Note: the PDK is modified. The flow below ran on IHP SG13G2 with a modified .lib file, in which the cells' delays, pin capacitances and power were randomly rescaled. The results are therefore not those of the original IHP SG13G2. The other PDK files (.lef, .gds, wire RC) are unchanged.

## config.mk

```make
export PLATFORM = ihp-sg13g2
export DESIGN_NAME = axi_lite_cmd_master
export DESIGN_NICKNAME = d
export VERILOG_FILES = /design/src/rtl/axi_lite_pkg.sv /design/src/rtl/axi_lite_timeout.sv /design/src/rtl/axi_lite_cmd_master.sv
export SDC_FILE = /design/constraint.sdc
export NUM_CORES = 1
export LEC_CHECK = 0
export BUFFER_PORTS_ARGS = -buffer_cell sg13g2_buf_2
export CORE_MARGIN = 20
export CORE_UTILIZATION = 50
export CTS_CLUSTER_SIZE = 4
export DETAILED_ROUTE_END_ITERATION = 7
export HOLD_SLACK_MARGIN = 0.03
export LIB_FILES = /design/modified/sg13g2_stdcell_typ_1p20V_25C.lib
export PLACE_DENSITY = 0.82
export SLEW_MARGIN = 20
export SYNTH_ARGS = -nofsm -noshare
export SYNTH_HDL_FRONTEND = slang
export SYNTH_SLANG_ARGS = --single-unit
```

## constraint.sdc

```tcl
create_clock -name ACLK -period 2.1 [get_ports ACLK]
set_clock_uncertainty 0.15 [all_clocks]
set_input_delay 0.42 -clock ACLK [delete_from_list [all_inputs] [get_ports ACLK]]
set_output_delay 0.42 -clock ACLK [all_outputs]
set_load 0.1 [all_outputs]
```

## src/rtl/axi_lite_pkg.sv

```systemverilog
`default_nettype none
// ============================================================================
// Module   : axi_lite_pkg
// Desc     : Shared FSM encoding, AXI response codes and PROT default for the
//            AXI4-Lite command master.
// Revision : 1.0 - initial release
// ============================================================================
package axi_lite_pkg;

    typedef logic [1:0] resp_t;

    localparam logic [2:0] c_ST_IDLE   = 3'd0;
    localparam logic [2:0] c_ST_WR_REQ = 3'd1;
    localparam logic [2:0] c_ST_WAIT_B = 3'd2;
    localparam logic [2:0] c_ST_RD_REQ = 3'd3;
    localparam logic [2:0] c_ST_WAIT_R = 3'd4;
    localparam logic [2:0] c_ST_RSP    = 3'd5;

    localparam resp_t c_RESP_OKAY   = 2'b00;
    localparam resp_t c_RESP_SLVERR = 2'b10;

    localparam logic [2:0] c_PROT_DEFAULT = 3'b000;

endpackage
`default_nettype wire

```

## src/rtl/axi_lite_timeout.sv

```systemverilog
`default_nettype none
// ============================================================================
// Module   : axi_lite_timeout
// Desc     : Response-wait counter; expired pulses on the TIMEOUT-th enabled
//            cycle after clear and the count then saturates.
// Revision : 1.0 - initial release
// ============================================================================
module axi_lite_timeout #(
    parameter int TIMEOUT = 256
) (
    input  logic clk,
    input  logic rst,
    input  logic clear,
    input  logic enable,
    output logic expired
);

    localparam logic [15:0] c_LIMIT = 16'(TIMEOUT - 1);

    logic [15:0] r_count;

    always_ff @(posedge clk) begin
        if (rst || clear) begin
            r_count <= '0;
        end else if (enable && !expired) begin
            r_count <= r_count + 16'd1;
        end
    end

    assign expired = enable && (r_count == c_LIMIT);

endmodule
`default_nettype wire

```

## src/rtl/axi_lite_cmd_master.sv

```systemverilog
`default_nettype none
// ============================================================================
// Module   : axi_lite_cmd_master
// Desc     : Converts single read/write commands into AXI4-Lite transactions
//            and returns one registered response per command, with timeout.
// Revision : 1.0 - initial release
// ============================================================================
module axi_lite_cmd_master
    import axi_lite_pkg::*;
#(
    parameter int         ADDR_W  = 32,
    parameter int         DATA_W  = 32,
    parameter int         TIMEOUT = 256,
    parameter logic [2:0] PROT    = c_PROT_DEFAULT
) (
    input  logic                  ACLK,
    input  logic                  ARESET,

    input  logic                  cmd_valid,
    output logic                  cmd_ready,
    input  logic                  cmd_write,
    input  logic [ADDR_W-1:0]     cmd_addr,
    input  logic [DATA_W-1:0]     cmd_wdata,
    input  logic [DATA_W/8-1:0]   cmd_wstrb,

    output logic                  rsp_valid,
    input  logic                  rsp_ready,
    output logic                  rsp_write,
    output logic [DATA_W-1:0]     rsp_rdata,
    output logic [1:0]            rsp_resp,
    output logic                  rsp_timeout,

    output logic [ADDR_W-1:0]     M_AXI_AWADDR,
    output logic [2:0]            M_AXI_AWPROT,
    output logic                  M_AXI_AWVALID,
    input  logic                  M_AXI_AWREADY,
    output logic [DATA_W-1:0]     M_AXI_WDATA,
    output logic [DATA_W/8-1:0]   M_AXI_WSTRB,
    output logic                  M_AXI_WVALID,
    input  logic                  M_AXI_WREADY,
    input  logic [1:0]            M_AXI_BRESP,
    input  logic                  M_AXI_BVALID,
    output logic                  M_AXI_BREADY,
    output logic [ADDR_W-1:0]     M_AXI_ARADDR,
    output logic [2:0]            M_AXI_ARPROT,
    output logic                  M_AXI_ARVALID,
    input  logic                  M_AXI_ARREADY,
    input  logic [DATA_W-1:0]     M_AXI_RDATA,
    input  logic [1:0]            M_AXI_RRESP,
    input  logic                  M_AXI_RVALID,
    output logic                  M_AXI_RREADY
);

    logic [2:0]          r_state;
    logic [ADDR_W-1:0]   r_addr;
    logic [DATA_W-1:0]   r_wdata;
    logic [DATA_W/8-1:0] r_wstrb;
    logic                r_awvalid;
    logic                r_wvalid;
    logic                r_bready;
    logic                r_arvalid;
    logic                r_rready;
    logic                r_rsp_valid;
    logic                r_rsp_write;
    logic [DATA_W-1:0]   r_rsp_rdata;
    resp_t               r_rsp_resp;
    logic                r_rsp_timeout;

    logic w_aw_hs;
    logic w_w_hs;
    logic w_b_hs;
    logic w_ar_hs;
    logic w_r_hs;
    logic w_aw_done;
    logic w_w_done;
    logic w_in_wait;
    logic w_expired;

    assign w_aw_hs   = r_awvalid & M_AXI_AWREADY;
    assign w_w_hs    = r_wvalid  & M_AXI_WREADY;
    assign w_b_hs    = r_bready  & M_AXI_BVALID;
    assign w_ar_hs   = r_arvalid & M_AXI_ARREADY;
    assign w_r_hs    = r_rready  & M_AXI_RVALID;
    // A channel is done if it already handshook earlier or does so on this edge.
    assign w_aw_done = w_aw_hs | ~r_awvalid;
    assign w_w_done  = w_w_hs  | ~r_wvalid;
    assign w_in_wait = (r_state == c_ST_WAIT_B) || (r_state == c_ST_WAIT_R);

    axi_lite_timeout #(
        .TIMEOUT (TIMEOUT)
    ) u_timeout (
        .clk     (ACLK),
        .rst     (ARESET),
        .clear   (~w_in_wait),
        .enable  (w_in_wait),
        .expired (w_expired)
    );

    always_ff @(posedge ACLK) begin
        if (ARESET) begin
            r_state       <= c_ST_IDLE;
            r_addr        <= '0;
            r_wdata       <= '0;
            r_wstrb       <= '0;
            r_awvalid     <= 1'b0;
            r_wvalid      <= 1'b0;
            r_bready      <= 1'b0;
            r_arvalid     <= 1'b0;
            r_rready      <= 1'b0;
            r_rsp_valid   <= 1'b0;
            r_rsp_write   <= 1'b0;
            r_rsp_rdata   <= '0;
            r_rsp_resp    <= c_RESP_OKAY;
            r_rsp_timeout <= 1'b0;
        end else begin
            case (r_state)
                c_ST_IDLE: begin
                    if (cmd_valid) begin
                        r_addr  <= cmd_addr;
                        r_wdata <= cmd_wdata;
                        r_wstrb <= cmd_wstrb;
                        if (cmd_write) begin
                            r_awvalid <= 1'b1;
                            r_wvalid  <= 1'b1;
                            r_state   <= c_ST_WR_REQ;
                        end else begin
                            r_arvalid <= 1'b1;
                            r_state   <= c_ST_RD_REQ;
                        end
                    end
                end

                c_ST_WR_REQ: begin
                    if (w_aw_hs) begin
                        r_awvalid <= 1'b0;
                    end
                    if (w_w_hs) begin
                        r_wvalid <= 1'b0;
                    end
                    if (w_aw_done && w_w_done) begin
                        r_bready <= 1'b1;
                        r_state  <= c_ST_WAIT_B;
                    end
                end

                c_ST_WAIT_B: begin
                    // A response on the expiry edge wins over the timeout.
                    if (w_b_hs) begin
                        r_bready      <= 1'b0;
                        r_rsp_valid   <= 1'b1;
                        r_rsp_write   <= 1'b1;
                        r_rsp_rdata   <= '0;
                        r_rsp_resp    <= M_AXI_BRESP;
                        r_rsp_timeout <= 1'b0;
                        r_state       <= c_ST_RSP;
                    end else if (w_expired) begin
                        r_bready      <= 1'b0;
                        r_rsp_valid   <= 1'b1;
                        r_rsp_write   <= 1'b1;
                        r_rsp_rdata   <= '0;
                        r_rsp_resp    <= c_RESP_SLVERR;
                        r_rsp_timeout <= 1'b1;
                        r_state       <= c_ST_RSP;
                    end
                end

                c_ST_RD_REQ: begin
                    if (w_ar_hs) begin
                        r_arvalid <= 1'b0;
                        r_rready  <= 1'b1;
                        r_state   <= c_ST_WAIT_R;
                    end
                end

                c_ST_WAIT_R: begin
                    if (w_r_hs) begin
                        r_rready      <= 1'b0;
                        r_rsp_valid   <= 1'b1;
                        r_rsp_write   <= 1'b0;
                        r_rsp_rdata   <= M_AXI_RDATA;
                        r_rsp_resp    <= M_AXI_RRESP;
                        r_rsp_timeout <= 1'b0;
                        r_state       <= c_ST_RSP;
                    end else if (w_expired) begin
                        r_rready      <= 1'b0;
                        r_rsp_valid   <= 1'b1;
                        r_rsp_write   <= 1'b0;
                        r_rsp_rdata   <= '0;
                        r_rsp_resp    <= c_RESP_SLVERR;
                        r_rsp_timeout <= 1'b1;
                        r_state       <= c_ST_RSP;
                    end
                end

                c_ST_RSP: begin
                    if (rsp_ready) begin
                        r_rsp_valid <= 1'b0;
                        r_state     <= c_ST_IDLE;
                    end
                end

                default: begin
                    r_state <= c_ST_IDLE;
                end
            endcase
        end
    end

    assign cmd_ready     = (r_state == c_ST_IDLE);

    assign rsp_valid     = r_rsp_valid;
    assign rsp_write     = r_rsp_write;
    assign rsp_rdata     = r_rsp_rdata;
    assign rsp_resp      = r_rsp_resp;
    assign rsp_timeout   = r_rsp_timeout;

    assign M_AXI_AWADDR  = r_addr;
    assign M_AXI_AWPROT  = PROT;
    assign M_AXI_AWVALID = r_awvalid;
    assign M_AXI_WDATA   = r_wdata;
    assign M_AXI_WSTRB   = r_wstrb;
    assign M_AXI_WVALID  = r_wvalid;
    assign M_AXI_BREADY  = r_bready;
    assign M_AXI_ARADDR  = r_addr;
    assign M_AXI_ARPROT  = PROT;
    assign M_AXI_ARVALID = r_arvalid;
    assign M_AXI_RREADY  = r_rready;

endmodule
`default_nettype wire
```

## ihp-sg13g2_excerpts/config.mk

```make
# Some lines of ihp-sg13g2/config.mk
# The design's config.mk overrides what is set with ?=.
export DONT_USE_CELLS += \
sg13g2_lgcp_1 \
sg13g2_sighold \
sg13g2_slgcp_1 \
sg13g2_dfrbp_2
export IO_PLACER_V ?= Metal2
export IO_PLACER_H ?= Metal3
export MIN_ROUTING_LAYER    ?= Metal2
export MAX_ROUTING_LAYER    ?= Metal5
```

## ihp-sg13g2_excerpts/tech.lef

```lef
# Some lines of ihp-sg13g2/lef/sg13g2_tech.lef
LAYER Metal2
  TYPE ROUTING ;
  DIRECTION VERTICAL ;
  PITCH 0.48 ;
  WIDTH 0.20 ;
END Metal2
LAYER Metal3
  TYPE ROUTING ;
  DIRECTION HORIZONTAL ;
  PITCH 0.42 ;
  WIDTH 0.20 ;
END Metal3
LAYER Metal4
  TYPE ROUTING ;
  DIRECTION VERTICAL ;
  PITCH 0.48 ;
  WIDTH 0.20 ;
END Metal4
LAYER Metal5
  TYPE ROUTING ;
  DIRECTION HORIZONTAL ;
  PITCH 0.42 ;
  WIDTH 0.20 ;
END Metal5
# Some lines of ihp-sg13g2/lef/sg13g2_stdcell.lef
SITE CoreSite
  CLASS CORE ;
  SIZE 0.48 BY 3.78 ;
END CoreSite
```

## ihp-sg13g2_excerpts/setRC.tcl

```tcl
# Some lines of ihp-sg13g2/setRC.tcl
# Resistance in kohm and capacitance in pF, per um of wire. Final timing uses extracted values instead.
set_layer_rc -layer Metal2 -resistance 2.53519E-03 -capacitance 1.69121E-04
set_layer_rc -layer Metal3 -resistance 1.54329E-03 -capacitance 1.82832E-04
set_layer_rc -layer Metal4 -resistance 6.31424E-04 -capacitance 1.66454E-04
set_layer_rc -layer Metal5 -resistance 6.84051E-04 -capacitance 8.57431E-05
set_wire_rc -signal -resistance 2.07259E-03 -capacitance 1.73072E-04
set_wire_rc -clock -resistance 2.48603E-03 -capacitance 1.44812E-04
```

## ihp-sg13g2_excerpts/modified/cells.lib

```liberty
/* modified .lib (not the original values) */
/* An excerpt, not the whole library; the values are the modified ones that the flow read. Cells:
   for some kinds of gate, the type with the most total area after synthesis of the first run. It
   also covers part of the worst setup path after synthesis of the first run. Some of that path's
   arcs have their delay table, with only the index points near the path's slews and loads. The
   other tables are samples, cut to their first index points. Other cells, attributes and tables are
   omitted. */
/* /design/modified/sg13g2_stdcell_typ_1p20V_25C.lib (modified) */
library (sg13g2_stdcell_typ_1p20V_25C) {
  delay_model : table_lookup;
  capacitive_load_unit (1,pf);
  leakage_power_unit : "1pW";
  time_unit : "1ns";
  voltage_unit : "1V";
  input_threshold_pct_fall : 50;
  input_threshold_pct_rise : 50;
  nom_voltage : 1.2;
  output_threshold_pct_fall : 50;
  output_threshold_pct_rise : 50;
  slew_lower_threshold_pct_fall : 20;
  slew_lower_threshold_pct_rise : 20;
  slew_upper_threshold_pct_fall : 80;
  slew_upper_threshold_pct_rise : 80;
  power_lut_template (POWER_7x7ds1) {
    variable_1 : input_transition_time;
    variable_2 : total_output_net_capacitance;
  }
  lu_table_template (TIMING_DELAY_7x7ds1) {
    variable_1 : input_net_transition;
    variable_2 : total_output_net_capacitance;
  }
  power_lut_template (passive_POWER_7x1ds1) {
    variable_1 : input_transition_time;
  }
  cell (sg13g2_a21oi_1) {
    area : 9.072;
    cell_leakage_power : 116.767;
    pin (Y) {
      direction : "output";
      function : "!((A1*A2)+B1)";
      timing () {
        related_pin : "A1";
        timing_sense : negative_unate;
        timing_type : combinational;
        cell_rise (TIMING_DELAY_7x7ds1) {
          index_1 ("0.0186, 0.0966");
          index_2 ("0.001, 0.0234");
          values ( \
            "0.0637979, 0.243036", \
            "0.098801, 0.28718" \
          );
        }
      }
      internal_power () {
        related_pin : "B1";
        rise_power (POWER_7x7ds1) {
          index_1 ("0.0186, 0.0966, 0.174");
          index_2 ("0.001, 0.0234, 0.039");
          values ( \
            "0.00222683, 0.00267113, 0.00263014", \
            "0.0021678, 0.00242401, 0.0024717", \
            "0.00232072, 0.002348, 0.00240708" \
          );
        }
      }
    }
    pin (A1) {
      direction : "input";
      capacitance : 0.00298378;
    }
    pin (A2) {
      direction : "input";
      capacitance : 0.003019;
    }
    pin (B1) {
      direction : "input";
      capacitance : 0.00284951;
    }
  }
  cell (sg13g2_and2_1) {
    area : 9.072;
    cell_leakage_power : 140.362;
    pin (X) {
      direction : "output";
      function : "(A*B)";
      timing () {
        related_pin : "B";
        timing_sense : positive_unate;
        timing_type : combinational;
        cell_rise (TIMING_DELAY_7x7ds1) {
          index_1 ("0.6408, 1.263, 2.5074");
          index_2 ("0.001, 0.0234");
          values ( \
            "0.212436, 0.300825", \
            "0.271956, 0.374628", \
            "0.349925, 0.475485" \
          );
        }
      }
    }
    pin (A) {
      direction : "input";
      capacitance : 0.00213575;
    }
    pin (B) {
      direction : "input";
      capacitance : 0.00213034;
    }
  }
  cell (sg13g2_buf_1) {
    area : 7.2576;
    cell_leakage_power : 159.96;
    pin (X) {
      direction : "output";
      function : "A";
    }
    pin (A) {
      direction : "input";
      capacitance : 0.00230866;
    }
  }
  cell (sg13g2_buf_8) {
    area : 23.5872;
    pin (X) {
      direction : "output";
      function : "A";
      timing () {
        related_pin : "A";
        timing_sense : positive_unate;
        timing_type : combinational;
        cell_rise (TIMING_DELAY_7x7ds1) {
          index_1 ("0.0186, 0.0966, 0.174");
          index_2 ("0.001, 0.1872, 0.312");
          values ( \
            "0.0821295, 0.189205, 0.25369", \
            "0.137707, 0.246512, 0.310777", \
            "0.173866, 0.285556, 0.349684" \
          );
        }
      }
    }
    pin (A) {
      direction : "input";
      capacitance : 0.0087371;
    }
  }
  cell (sg13g2_dfrbpq_1) {
    area : 48.9888;
    cell_leakage_power : 684.091;
    pin (Q) {
      direction : "output";
      function : "IQ";
      timing () {
        related_pin : "CLK";
        timing_sense : non_unate;
        timing_type : rising_edge;
        cell_fall (TIMING_DELAY_7x7ds1) {
          index_1 ("0.0186, 0.0966");
          index_2 ("0.001, 0.0234, 0.039");
          values ( \
            "0.217542, 0.294856, 0.343661", \
            "0.270571, 0.348063, 0.39706" \
          );
        }
      }
    }
    pin (CLK) {
      direction : "input";
      capacitance : 0.0034344;
      internal_power () {
        rise_power (passive_POWER_7x1ds1) {
          index_1 ("0.0186, 0.0966, 0.174");
          values ( \
            "0.00740136, 0.00714254, 0.00716022" \
          );
        }
      }
    }
    pin (D) {
      direction : "input";
      capacitance : 0.00176033;
    }
    pin (RESET_B) {
      direction : "input";
      capacitance : 0.00630746;
    }
    ff (IQ,IQN) {
      clear : "RESET_B'";
      clocked_on : "CLK";
      next_state : "D";
    }
  }
  cell (sg13g2_inv_1) {
    area : 5.4432;
    cell_leakage_power : 125.376;
    pin (Y) {
      direction : "output";
      function : "!(A)";
      timing () {
        related_pin : "A";
        timing_sense : negative_unate;
        timing_type : combinational;
        cell_rise (TIMING_DELAY_7x7ds1) {
          index_1 ("0.0186, 0.0966");
          index_2 ("0.001, 0.0234, 0.039");
          values ( \
            "0.0195365, 0.0806521, 0.12173", \
            "0.0378417, 0.12101, 0.163725" \
          );
        }
      }
    }
    pin (A) {
      direction : "input";
      capacitance : 0.00298215;
    }
  }
  cell (sg13g2_mux2_1) {
    area : 18.144;
    cell_leakage_power : 302.997;
    pin (X) {
      direction : "output";
      function : "(!S*A0)+(S*A1)";
      timing () {
        related_pin : "A0";
        timing_sense : positive_unate;
        timing_type : combinational;
        cell_rise (TIMING_DELAY_7x7ds1) {
          index_1 ("0.0186, 0.0966, 0.174");
          index_2 ("0.001, 0.0234, 0.039");
          values ( \
            "0.0972031, 0.184091, 0.238706", \
            "0.140898, 0.228195, 0.282929", \
            "0.170631, 0.259027, 0.313937" \
          );
        }
      }
    }
    pin (A0) {
      direction : "input";
      capacitance : 0.00233566;
    }
    pin (A1) {
      direction : "input";
      capacitance : 0.00242307;
    }
    pin (S) {
      direction : "input";
      capacitance : 0.00424226;
    }
  }
  cell (sg13g2_nand2_1) {
    area : 7.2576;
    cell_leakage_power : 116.994;
    pin (Y) {
      direction : "output";
      function : "!(A*B)";
      timing () {
        related_pin : "B";
        timing_sense : negative_unate;
        timing_type : combinational;
        cell_fall (TIMING_DELAY_7x7ds1) {
          index_1 ("0.0966, 0.174");
          index_2 ("0.001, 0.0234");
          values ( \
            "0.0507402, 0.140301", \
            "0.0628755, 0.166905" \
          );
        }
      }
      internal_power () {
        related_pin : "B";
        rise_power (POWER_7x7ds1) {
          index_1 ("0.0186, 0.0966, 0.174");
          index_2 ("0.001, 0.0234");
          values ( \
            "0.0015537, 0.00167122", \
            "0.00143219, 0.00156279", \
            "0.00152486, 0.00151367" \
          );
        }
      }
    }
    pin (A) {
      direction : "input";
      capacitance : 0.00268391;
    }
    pin (B) {
      direction : "input";
      capacitance : 0.00276965;
    }
  }
  cell (sg13g2_nor2_1) {
    area : 7.2576;
    cell_leakage_power : 111.117;
    pin (Y) {
      direction : "output";
      function : "!(A+B)";
    }
    pin (A) {
      direction : "input";
      capacitance : 0.00340556;
    }
    pin (B) {
      direction : "input";
      capacitance : 0.00326935;
    }
  }
  cell (sg13g2_nor3_1) {
    area : 9.072;
    pin (Y) {
      direction : "output";
      function : "!(A+B+C)";
      timing () {
        related_pin : "C";
        timing_sense : negative_unate;
        timing_type : combinational;
        cell_rise (TIMING_DELAY_7x7ds1) {
          index_1 ("0.0186, 0.0966, 0.174");
          index_2 ("0.108, 0.18");
          values ( \
            "1.31393, 2.14467", \
            "1.35619, 2.18579", \
            "1.39498, 2.22625" \
          );
        }
      }
    }
    pin (A) {
      direction : "input";
      capacitance : 0.0033723;
    }
    pin (B) {
      direction : "input";
      capacitance : 0.00338493;
    }
    pin (C) {
      direction : "input";
      capacitance : 0.00324661;
    }
  }
  cell (sg13g2_o21ai_1) {
    area : 9.072;
    cell_leakage_power : 151.968;
    pin (Y) {
      direction : "output";
      function : "!((A1+A2)*B1)";
      timing () {
        related_pin : "A1";
        timing_sense : negative_unate;
        timing_type : combinational;
        cell_rise (TIMING_DELAY_7x7ds1) {
          index_1 ("0.0186, 0.0966");
          index_2 ("0.001, 0.0234");
          values ( \
            "0.0581521, 0.194555", \
            "0.082953, 0.222748" \
          );
        }
      }
    }
    pin (A1) {
      direction : "input";
      capacitance : 0.0043493;
    }
    pin (A2) {
      direction : "input";
      capacitance : 0.00430937;
    }
    pin (B1) {
      direction : "input";
      capacitance : 0.00414042;
    }
  }
  cell (sg13g2_or2_1) {
    area : 9.072;
    cell_leakage_power : 229.79;
    pin (X) {
      direction : "output";
      function : "(A+B)";
      timing () {
        related_pin : "A";
        timing_sense : positive_unate;
        timing_type : combinational;
        cell_rise (TIMING_DELAY_7x7ds1) {
          index_1 ("0.0186, 0.0966");
          index_2 ("0.001, 0.0234");
          values ( \
            "0.0546757, 0.118671", \
            "0.0907245, 0.155227" \
          );
        }
      }
    }
    pin (A) {
      direction : "input";
      capacitance : 0.00301187;
    }
    pin (B) {
      direction : "input";
      capacitance : 0.00280249;
    }
  }
  cell (sg13g2_tiehi) {
    area : 7.2576;
    cell_leakage_power : 69.6793;
    pin (L_HI) {
      direction : "output";
      function : "1";
    }
  }
  cell (sg13g2_xor2_1) {
    area : 14.5152;
    cell_leakage_power : 280.922;
    pin (X) {
      direction : "output";
      function : "(A^B)";
      timing () {
        related_pin : "A";
        timing_sense : non_unate;
        timing_type : combinational;
        cell_rise (TIMING_DELAY_7x7ds1) {
          index_1 ("0.0186, 0.0966");
          index_2 ("0.001, 0.0234, 0.039");
          values ( \
            "0.0734077, 0.238334, 0.351291", \
            "0.109175, 0.279709, 0.393034" \
          );
        }
      }
    }
    pin (A) {
      direction : "input";
      capacitance : 0.00511329;
    }
    pin (B) {
      direction : "input";
      capacitance : 0.00457069;
    }
  }
}
```

# results with the modified .lib
**The excerpt's cells in the synthesized netlist of the first run**

Instances and area:

| cell | number | area of all instances (um2) |
|---|---|---|
| dfrbpq_1 | 129 | 6319.6 |
| nand2_1 | 148 | 1074.1 |
| a21oi_1 | 78 | 707.6 |
| buf_1 | 57 | 413.7 |
| and2_1 | 37 | 335.7 |
| xor2_1 | 12 | 174.2 |
| nor2_1 | 23 | 166.9 |
| buf_8 | 6 | 141.5 |
| nor3_1 | 10 | 90.7 |
| o21ai_1 | 9 | 81.6 |
| inv_1 | 10 | 54.4 |
| or2_1 | 5 | 45.4 |
| mux2_1 | 1 | 18.1 |
| tiehi | 1 | 7.3 |
| types not in the excerpt (19) | 103 | 1202.8 |
| all cells | 629 | 10833.6 |

**Cell delays on the worst setup path before layout of the first run**

Ideal clock, no wire load.

- Kind: register -> register
- Clock arrival at the launching flip-flop: 0.0000 ns

Arcs:

| cell | arc | edge in and out | input transition (ns) | output load (pF) | arc delay (ns) |
|---|---|---|---|---|---|
| dfrbpq_1 | CLK->Q | rise->fall | 0.0000 | 0.0131 | 0.2466 |
| buf_8 | A->X | fall->fall | 0.0694 | 0.0328 | 0.1448 |
| nor3_1 | C->Y | fall->rise | 0.0432 | 0.1106 | 1.3578 |
| and2_1 | B->X | rise->rise | 1.8146 | 0.0027 | 0.3152 |
| buf_2 | A->X | rise->rise | 0.0691 | 0.0198 | 0.1606 |
| buf_8 | A->X | rise->rise | 0.0778 | 0.0285 | 0.1403 |
| buf_2 | A->X | rise->rise | 0.0444 | 0.0288 | 0.1635 |
| nand2_1 | B->Y | rise->fall | 0.1023 | 0.0030 | 0.0598 |
| a21oi_1 | A1->Y | fall->rise | 0.0333 | 0.0018 | 0.0764 |

- Arrival time: 2.6651 ns
- Data required time: 1.7567 ns
- Path slack: -0.9084 ns

# results with the modified .lib
==> flow_metrics.py, run 1 <==
metrics = {
    "run_status": {
        "run_status": "complete, but fails checks",
        "failed_checks": "max-fanout violations",
    },
    "clock_tree": {
        "clockBufferDepth": 3,
        "numClockSinks": 129,
        "clock_tree.root_cell": "buf_8",
        "tritoncts": "done",
        "cts-buffers-inserted": 49,
        "htree_num_levels": 5,
        "cts.reportedPaths.clkPinSlew_ps": 40,
        "worstSkewPairLatency_ps": 590,
    },
    "sta": {
        "unrepaired_setup_endpoints_after_global_routing": "true",
        "final_period_minus_worst_setup_slack_ps": 2062,
        "slew-limit-headroom_pct": 79.04,
        "fmax_mhz": 484.9,
        "timing.final.crit_share_pct": 98.20,
        "drv_fanout": 1,
        "number_of_setup_violations_in_the_final_report": 0,
        "transition_time_at_the_pin_with_the_least_slew_margin_ps": 525.5,
        "slew_violations": 0,
        "hold_viol": 0,
    },
    "finish": {
        "finish.utilization_pct": 82.53,
        "non_filler_cell_area_final_um2": 17410,
        "diodes": 0,
        "fin_nets": 1286,
        "mostFrequentLayoutCells": "264 x buf_2, 148 x nand2_1, 129 x tiehi",
        "final_non_filler_cell_total": 1172,
        "area.growth.synth_to_final_pct": 60.73,
        "drive_gt1_share_pct": 28.92,
        "final_common_cell": "buf_2",
    },
    "worst_setup_path": {
        "crit_chain": "nor3_2, buf_2, buf_16",
        "worstPathRequired_ps": 1530,
        "critical-path-slowest-cell": "dfrbpq_2",
        "critPathMaxStageDelay_ps": 300,
        "worst-path-buf-inv": 2,
        "critPathTopFamily": "buffers and inverters",
        "timing.critical_path.from_type": "flip-flop",
        "critPathCaptureType": "output port",
        "worstPathArrival_ps": 1490,
        "crit_path_max_fanout": 5,
        "setup.worst_path.class": "flip-flop to output port",
    },
    "worst_hold_path": {
        "timing.hold.worst.class": "input port to flip-flop",
    },
    "logic_synthesis": {
        "ys_warn_count": 1,
        "ys_types": 33,
        "synth_top_flop_cell": "dfrbpq_1",
        "netlist_instances": 629,
        "synth-seq-cells": 129,
        "synth_sequential_area_ratio_pct": 58.33,
        "post_synth_instance_area_um2": 10830,
        "syn_area_per_cell_um2": 17.22,
        "netlist.top_cell.by_area": "dfrbpq_1",
        "synth_top_cells_by_area": "dfrbpq_1 58%, nand2_1 9.9%, a21oi_1 6.5%, a21o_1 4.2%, buf_1 3.8%",
        "synth_top_area_share_pct": 58.33,
    },
    "global_route": {
        "grt_usage_pct": 12.70,
        "grt_max_degree": 17,
        "grt_remaining_overflow": 0,
        "wire_length_of_the_first_global_routing_pass_um": 49620,
        "initial_antenna_violation_count": 0,
        "via_count_of_the_first_global_routing_pass": 6337,
    },
    "pwr": {
        "cellPowerDensity_nw_per_um2": 527.7,
        "ir_drop_v": 0.007320,
        "power.static_leakage_nw": 540.2,
        "post-layout-total-power_mw": 9.189,
    },
    "routing": {
        "vias_per_cell": 5.521,
        "drt_iter0_drc": 569,
        "antenna_violating_nets_post_route": 0,
        "post-route-drc-count": 0,
        "detail_route.wl_per_cell_um": 28.84,
        "totalWireLength_um": 33800,
        "drt_first_pass_iters": 5,
        "num_vias": 6471,
    },
    "placed_design": {
        "placedInstanceArea_um2": 13990,
        "place_congestion": 0.6270,
        "post-dp-hpwl_um": 21220,
        "dp.cells": 1000,
        "port_buffers": 256,
    },
    "die": {
        "die_area_um2": 35040,
        "placementRows": 38,
        "floorplan.initialDensity_pct": 51.35,
        "chipWidth_um": 187.2,
        "top_level_ports": 263,
        "die_y_um": 187.2,
        "placeable_area_um2": 21100,
        "floorplan.tapcells": 0,
    },
    "job": {
        "maxCapViolCount": 0,
    },
}
[area by class of cell]
| class | count | area [um^2] |
|---|---|---|
| clock buffers | 51 | 1526 |
| fillers | 721 | 3685 |
| inverters | 10 | 54.43 |
| multi-input cells | 410 | 3758 |
| flip-flops and latches | 129 | 6327 |
| tie cells | 135 | 979.8 |
| repair buffers | 437 | 4768 |
[synth_stat cells, types with 3 or more instances]
cell      number
nand2_1      148
dfrbpq_1     129
a21oi_1       78
buf_1         57
and2_1        37
a21o_1        36
nor2_1        23
buf_2         14
xor2_1        12
inv_1         10
nand3_1       10
nor3_1        10
nand4_1        9
o21ai_1        9
buf_8          6
nor2b_1        6
or2_1          5
a221oi_1       4
a22oi_1        4
xnor2_1        3
[metal layers]
layer | wire length, um | GRT usage (%) | up-vias
Metal5 | 0 | 0 | -
Metal4 | 2473 | 1.101 | 0
Metal3 | 11780 | 15.56 | 339
Metal2 | 19550 | 36.89 | 3026
Metal1 | - | - | 3106
[cells by family (layout without fill, tap and decap cells)]
logic type / count (synthesis) / after routing / share of synthesized area, %
AOI/OAI and AO/OA: 133 / 133 / 12.71
xor gates and xnor gates: 15 / 15 / 2.010
buffers and inverters: 88 / 498 / 6.934
DFF: 129 / 129 / 58.33
muxes: 1 / 1 / 0.1675
other: 2 / 135 / 0.1340
and+or+nand+nor: 261 / 261 / 19.71
[power by group]
part	switching [mW]	internal, mW
clock network	1.01	2.39
registers	0.169	2.52
logic	2.30	0.805
[final timing paths]
| kind | from | end | slack, ps | cells past startpoint |
|---|---|---|---|---|
| worst max register to register | u_timeout.r_count[11] | r_state[0] | 80 | 6 |
| worst max-delay path | r_state[0] | cmd_ready | 40 | 3 |
| worst min-delay path | M_AXI_BRESP[0] | rsp_resp[0] | 80 | 4 |
| worst min register to register | M_AXI_WDATA[8] | M_AXI_WDATA[8] | 260 | 2 |
[flip-flops by register name, summed over array words and instances, names as in the netlist]
| signal | count |
|---|---|
| M_AXI_ARADDR | 32 |
| M_AXI_WDATA | 32 |
| rsp_rdata | 32 |
| u_timeout.r_count | 16 |
| M_AXI_WSTRB | 4 |
| r_state | 3 |
| rsp_resp | 2 |
| M_AXI_ARVALID | 1 |
| M_AXI_AWVALID | 1 |
| M_AXI_BREADY | 1 |
| M_AXI_RREADY | 1 |
| M_AXI_WVALID | 1 |
| rsp_timeout | 1 |
| rsp_valid | 1 |
| rsp_write | 1 |
[through the flow]
step                      setup WS [ps]  hold WS [ps]  TNS (ps)
after floorplan                  -112.8         299.4     -5536
after global placement            65.99         239.5         0
after detailed placement         -34.06         246.1    -110.1
after CTS                         2.351         53.55         0
after global routing             -72.44         43.88    -486.6
final                             37.78         84.80         0
[repair_timing]
| item | CTS | global route |
|---|---|---|
| hold buffers | 105 | 0 |
| gates cloned | 0 | 0 |
| endpoints found under the hold margin | 105 | 0 |
| setup buffers | 3 | 13 |
| setup endpoints to repair | 17 | 99 |
| gates resized for setup | 4 | 4 |
| pin swaps | 1 | 4 |
[worst min-delay path, stage by stage]
cell and delay (ps):
buf_2 90, nand4_1 50, a21oi_1 90, a21o_1 120
Power figures use the tool's default switching activity.
==> run 2, diff against run 1 <==
- SYNTH_HIERARCHICAL: not set -> 1
# results with the modified .lib
==> run 2 against run 1 <==
  * Largest power group unchanged
  * Total power is 5.5% lower
  * Final area increased by 0.10%
  * Sequential share of layout area barely moved
  * The flow finishes with violations (max-fanout violations, negative setup slack)
  * Critical path type is now flip-flop to flip-flop
  * First-iteration DRC count rose by 16%
==> flow_metrics.py, run 2 <==
metrics = {
    "finish": {
        "final_common_cell": "buf_2",
        "area.growth.synth_to_final_pct": 59.37,
        "final-seq-area_um2": 6329,
        "multi_input_comb_area_um2": 3640,
        "drive_gt1_share_pct": 29.79,
        "mostFrequentLayoutCells": "265 x buf_2, 164 x nand2_1, 129 x tiehi",
        "non_filler_cell_area_final_um2": 17430,
        "final_non_filler_cell_total": 1205,
        "fin_nets": 1320,
        "filler_cell_count": 707,
        "diodes": 0,
    },
    "global_route": {
        "initial_antenna_violation_count": 0,
        "wire_length_of_the_first_global_routing_pass_um": 51660,
        "via_count_of_the_first_global_routing_pass": 6558,
        "grt_usage_pct": 13.16,
        "grt_remaining_overflow": 0,
        "grt_max_degree": 17,
    },
    "worst_setup_path": {
        "timing.critical_path.from_type": "flip-flop",
        "setup.worst_path.class": "flip-flop to flip-flop",
        "critPathCaptureType": "flip-flop",
        "worstPathArrival_ps": 2350,
        "crit_path_max_fanout": 6,
        "worstPathRequired_ps": 2300,
    },
    "pwr": {
        "ir_drop_v": 0.01318,
        "post-layout-total-power_mw": 8.679,
        "power.static_leakage_nw": 543.3,
        "cellPowerDensity_nw_per_um2": 497.9,
    },
    "routing": {
        "post-route-drc-count": 0,
        "num_vias": 6820,
        "drt_first_pass_iters": 5,
        "totalWireLength_um": 35820,
        "antenna_violating_nets_post_route": 0,
        "vias_per_cell": 5.660,
        "drt_iter0_drc": 662,
        "detail_route.wl_per_cell_um": 29.73,
    },
    "logic_synthesis": {
        "largest_family_of_logic_cells_by_synthesized_area": "simple AND/OR/NAND/NOR gates",
        "synth_top_area_share_pct": 57.78,
        "synthMostInstantiatedCell": "nand2_1",
        "ys_warn_count": 4,
        "synth_top_flop_cell": "dfrbpq_1",
        "post_synth_instance_area_um2": 10940,
        "synth-seq-cells": 129,
        "synth_sequential_area_ratio_pct": 57.78,
        "synth_top_cells_by_count": "165 x nand2_1, 129 x dfrbpq_1, 92 x a21oi_1, 53 x buf_1, 46 x o21ai_1",
        "netlist_instances": 661,
        "synth-simple-area-share_pct": 19.76,
        "yosys-mux-area-fraction_pct": 0,
        "synthesized_area_fraction_occupied_by_ao_oa_aoi_and_oai_cells_pct": 12.31,
        "post_synthesis_xor_xnor_area_fraction_pct": 0.3981,
        "synth_top_cells_by_area": "dfrbpq_1 58%, nand2_1 11%, a21oi_1 7.6%, o21ai_1 3.8%, buf_1 3.5%",
        "ys_types": 32,
        "netlist.top_cell.by_area": "dfrbpq_1",
        "syn_area_per_cell_um2": 16.55,
    },
    "sta": {
        "transition_time_at_the_pin_with_the_least_slew_margin_ps": 540.3,
        "fmax_mhz": 466.6,
        "timing.final.crit_share_pct": 102.1,
        "slew_violations": 0,
        "hold_viol": 0,
        "final_period_minus_worst_setup_slack_ps": 2143,
        "number_of_setup_violations_in_the_final_report": 4,
        "final_critical_path_setup_slack_ps": -43.16,
        "slew-limit-headroom_pct": 78.45,
        "unrepaired_setup_endpoints_after_global_routing": "true",
        "tns_ps": -49.49,
        "drv_fanout": 1,
    },
    "placed_design": {
        "place_congestion": 0.5885,
        "dp_slack_ps": 25.17,
        "dp.cells": 1037,
        "port_buffers": 256,
        "placedInstanceArea_um2": 13990,
        "post-dp-hpwl_um": 21140,
    },
    "die": {
        "placeable_area_um2": 21170,
        "top_level_ports": 263,
        "die_area_um2": 35310,
        "floorplan.initialDensity_pct": 51.67,
        "chipWidth_um": 187.9,
        "die_y_um": 187.9,
        "placementRows": 38,
        "floorplan.tapcells": 0,
    },
    "clock_tree": {
        "worstSkewPairLatency_ps": 580,
        "cts-buffers-inserted": 49,
        "cts.reportedPaths.clkPinSlew_ps": 40,
        "clock_tree.root_cell": "buf_8",
        "tritoncts": "done",
        "numClockSinks": 129,
        "htree_num_levels": 5,
        "clockBufferDepth": 3,
    },
    "job": {
        "maxCapViolCount": 0,
    },
    "worst_hold_path": {
        "timing.hold.worst.class": "input port to flip-flop",
    },
    "run_status": {
        "run_status": "complete, but fails checks",
        "failed_checks": "max-fanout violations, negative setup slack",
    },
}
[run 2: changes by cell type in the layout (fill, tap and decap cells not counted), moves of 4 or more]
cell     delta
and2_1     -28
inv_1      +30
xor2_1     -12
a21o_1     -34
nor2_1      -7
o21ai_1    +37
or3_1       +4
nand2_2    +12
nand2_1    +16
a21oi_1    +11
[run 2: stage by stage]
stage	hold slack [ps]	util [%]
after floorplan	232.2	-
after global placement	219.1	66.07
after detailed placement	221.3	66.07
after CTS	31.28	81.49
after global routing	54.90	82.35
final	49.33	82.35
[run 2: layer usage]
metal / vias up / part of all wire (%) / track usage [%] / wire length (um)
Metal1: 3184 / - / - / -
Metal2: 3215 / 56 / 38.09 / 20120
Metal3: 421 / 35 / 16.06 / 12550
Metal4: 0 / 8.8 / 1.320 / 3152
Metal5: - / 0 / 0 / 0
[run 2: where the power goes]
| group | switching (mW) | internal [mW] |
|---|---|---|
| sequential | 0.142 | 2.47 |
| clock | 1.03 | 2.38 |
| combinational | 2.01 | 0.649 |
| total | 3.18 | 5.50 |
[run 2: cell families after synthesis]
group / Yosys count
and+or+nand+nor: 261
AOI/OAI and AO/OA: 146
DFF: 129
buffers and inverters: 119
xor gates and xnor gates: 3
other: 3
[run 2: worst paths after layout]
kind	start	to	slack [ps]	cells after the start
setup reg to reg	r_state[2]	rsp_resp[1]	-40	10
setup / recovery	r_state[2]	rsp_resp[1]	-40	10
hold / removal	M_AXI_AWREADY	M_AXI_AWVALID	50	4
hold reg to reg	rsp_rdata[24]	rsp_rdata[24]	240	2
[run 2: area by class of cell]
class | count | share of cell area, %
clock buffer | 50 | 8.712
inverter | 41 | 1.291
multi-input combinational | 410 | 20.88
sequential | 129 | 36.31
tie | 135 | 5.621
timing repair buffer | 440 | 27.19
[run 2: critical path, cell delays in order, from the launching register on]
cell	delay, ps
dfrbpq_2	280
nand2b_1	120
a21oi_2	130
and4_1	200
nand2_2	90
inv_2	70
a21oi_2	100
nor4_2	240
buf_2	220
nor3_1	100
nor4_2	210
[run 2: what timing repair did]
item	in CTS	in global routing
gates cloned	0	0
endpoints found under the setup margin	1	52
endpoints found under the hold margin	104	0
hold buffers	106	0
resized for setup	2	18
pin swaps	0	4
setup buffers	0	12
==> run 3, diff against run 2 <==
- PLACE_DENSITY: 0.82 -> not set
- PLACE_DENSITY_LB_ADDON: not set -> 0.1
- SYNTH_HIERARCHICAL: 1 -> not set
# results with the modified .lib
==> run 3 against run 2 <==
  * Utilization fell by 1.1 points
  * Die area decreased by 0.74%
  * Combinational power grew 8.3%
  * Maximum frequency increased by 5.7%
  * Count of clock-buffer cells in the layout increased by 2
  * The run ends with max-fanout violations unresolved
  * Setup slack improved by 110 ps
  * Non-clock buffer count decreased by 22
==> flow_metrics.py, run 3 (synthesis results as in run 1) <==
metrics = {
    "run_status": {
        "run_status": "complete, but fails checks",
        "failed_checks": "max-fanout violations",
    },
    "die": {
        "floorplan.initialDensity_pct": 51.35,
        "die_y_um": 187.2,
        "chipWidth_um": 187.2,
        "die_area_um2": 35040,
        "floorplan.tapcells": 0,
        "top_level_ports": 263,
        "placementRows": 38,
        "placeable_area_um2": 21100,
    },
    "clock_tree": {
        "cts.reportedPaths.clkPinSlew_ps": 40,
        "htree_num_levels": 5,
        "worstSkewPairLatency_ps": 580,
        "clock_tree.root_cell": "buf_8",
        "tritoncts": "done",
        "clockBufferDepth": 3,
        "cts-buffers-inserted": 49,
        "numClockSinks": 129,
    },
    "sta": {
        "worst_hold_slack_ps": 58.43,
        "unrepaired_setup_endpoints_after_global_routing": "false",
        "final_period_minus_worst_setup_slack_ps": 2028,
        "fmax_mhz": 493.0,
        "timing.final.crit_share_pct": 96.59,
        "drv_fanout": 1,
        "number_of_setup_violations_in_the_final_report": 0,
        "tns_ps": 0,
        "hold_viol": 0,
        "transition_time_at_the_pin_with_the_least_slew_margin_ps": 400.7,
        "slew_violations": 0,
        "slew-limit-headroom_pct": 84.02,
    },
    "finish": {
        "finish.utilization_pct": 81.30,
        "final_common_cell": "buf_2",
        "filler_cell_count": 788,
        "drive_gt1_share_pct": 28.42,
        "area.growth.synth_to_final_pct": 58.31,
        "fin_nets": 1267,
        "mostFrequentLayoutCells": "262 x buf_2, 148 x nand2_1, 129 x tiehi",
        "diodes": 0,
        "non_filler_cell_area_final_um2": 17150,
    },
    "pwr": {
        "cellPowerDensity_nw_per_um2": 521.9,
        "ir_drop_v": 0.006260,
        "power.static_leakage_nw": 536.4,
    },
    "worst_setup_path": {
        "timing.critical_path.from_type": "flip-flop",
        "critPathCaptureType": "output port",
        "worstPathArrival_ps": 1460,
        "setup.worst_path.class": "flip-flop to output port",
        "critPathTopFamily": "flip-flops",
        "worst-path-buf-inv": 1,
        "crit_path_max_fanout": 8,
        "crit_chain": "nor3_2, buf_8",
        "critPathMaxStageDelay_ps": 320,
        "worstPathRequired_ps": 1530,
        "critical-path-slowest-cell": "dfrbpq_2",
    },
    "routing": {
        "wl_metal3_um": 11430,
        "num_vias": 5971,
        "drt_iter0_drc": 463,
        "metal4RoutedLength_um": 1156,
        "detail_route.wl_per_cell_um": 26.21,
        "drt_first_pass_iters": 5,
        "antenna_violating_nets_post_route": 0,
        "totalWireLength_um": 30240,
        "metal2_length_um": 17630,
        "post-route-drc-count": 0,
        "vias_per_cell": 5.174,
    },
    "global_route": {
        "grt_usage_pct": 11.41,
        "grt_remaining_overflow": 0,
        "wire_length_of_the_first_global_routing_pass_um": 45350,
        "grt_max_degree": 17,
        "initial_antenna_violation_count": 0,
        "via_count_of_the_first_global_routing_pass": 6074,
    },
    "placed_design": {
        "placedInstanceArea_um2": 13880,
        "place_congestion": 0.6163,
        "post-dp-hpwl_um": 21370,
        "port_buffers": 256,
    },
    "job": {
        "maxCapViolCount": 0,
    },
    "worst_hold_path": {
        "timing.hold.worst.class": "input port to flip-flop",
    },
}
run 3: cell count changes in the layout (fill, tap and decap cells not counted), moves of 10 or more:
cell,previous run,this run
nand2_1,164,148
o21ai_1,46,9
a21oi_1,89,78
inv_1,40,10
a21o_1,2,36
xor2_1,0,12
nand2_2,12,0
and2_1,8,37
buf_1,61,51
run 3: repair_timing:
| action | 4_1_cts | 5_1_grt |
|---|---|---|
| pin swaps | 1 | 0 |
| hold buffers | 104 | 0 |
| setup buffers | 2 | 0 |
| resized for setup | 3 | 3 |
| cloned | 0 | 0 |
| endpoints found under the hold margin | 105 | 0 |
| setup endpoints to repair | 1 | 33 |
run 3: stage by stage:
step	total power, mW	cells	worst slack, ps
floorplan	4.933	762	-112.8
global placement	5.339	996	139.0
detailed placement	5.389	996	67.06
CTS	8.932	1154	26.83
global route	9.258	1154	5.359
finish	8.952	1154	71.60
run 3: path summary, 6_finish.rpt:
| kind | cells after the start | start | to | slack, ps |
|---|---|---|---|---|
| setup / recovery | 2 | r_state[0] | cmd_ready | 70 |
| hold / removal | 4 | M_AXI_AWREADY | M_AXI_AWVALID | 60 |
| setup reg to reg | 6 | r_state[0] | M_AXI_WDATA[6] | 130 |
| hold reg to reg | 2 | M_AXI_WSTRB[0] | M_AXI_WSTRB[0] | 260 |
run 3: tightest hold or removal path: stages:
cell and delay (ps):
buf_2 80, inv_1 40, o21ai_1 90, a21oi_1 90
run 3: area by class of cell:
class,count,area [um^2],share of cell area (%)
flip-flops and latches,129,6327,36.89
repair buffers,418,4502,26.25
multi-input cells,410,3756,21.90
clock buffers,52,1533,8.939
tie cells,135,979.8,5.712
inverters,10,54.43,0.3174
run 3: routing by layer:
| layer | global-route usage, % | vias to the layer above | share of wire (%) |
|---|---|---|---|
| Metal2 | 32.37 | 2741 | 58 |
| Metal4 | 0.2530 | 4 | 3.8 |
| Metal5 | 0 | - | 0.10 |
| Metal1 | - | 3062 | - |
| Metal3 | 15.14 | 164 | 38 |
run 3: power by group:
part	internal (mW)	switching, mW
logic	0.683	2.20
registers	2.52	0.168
clock network	2.39	0.989
total	5.59	3.36
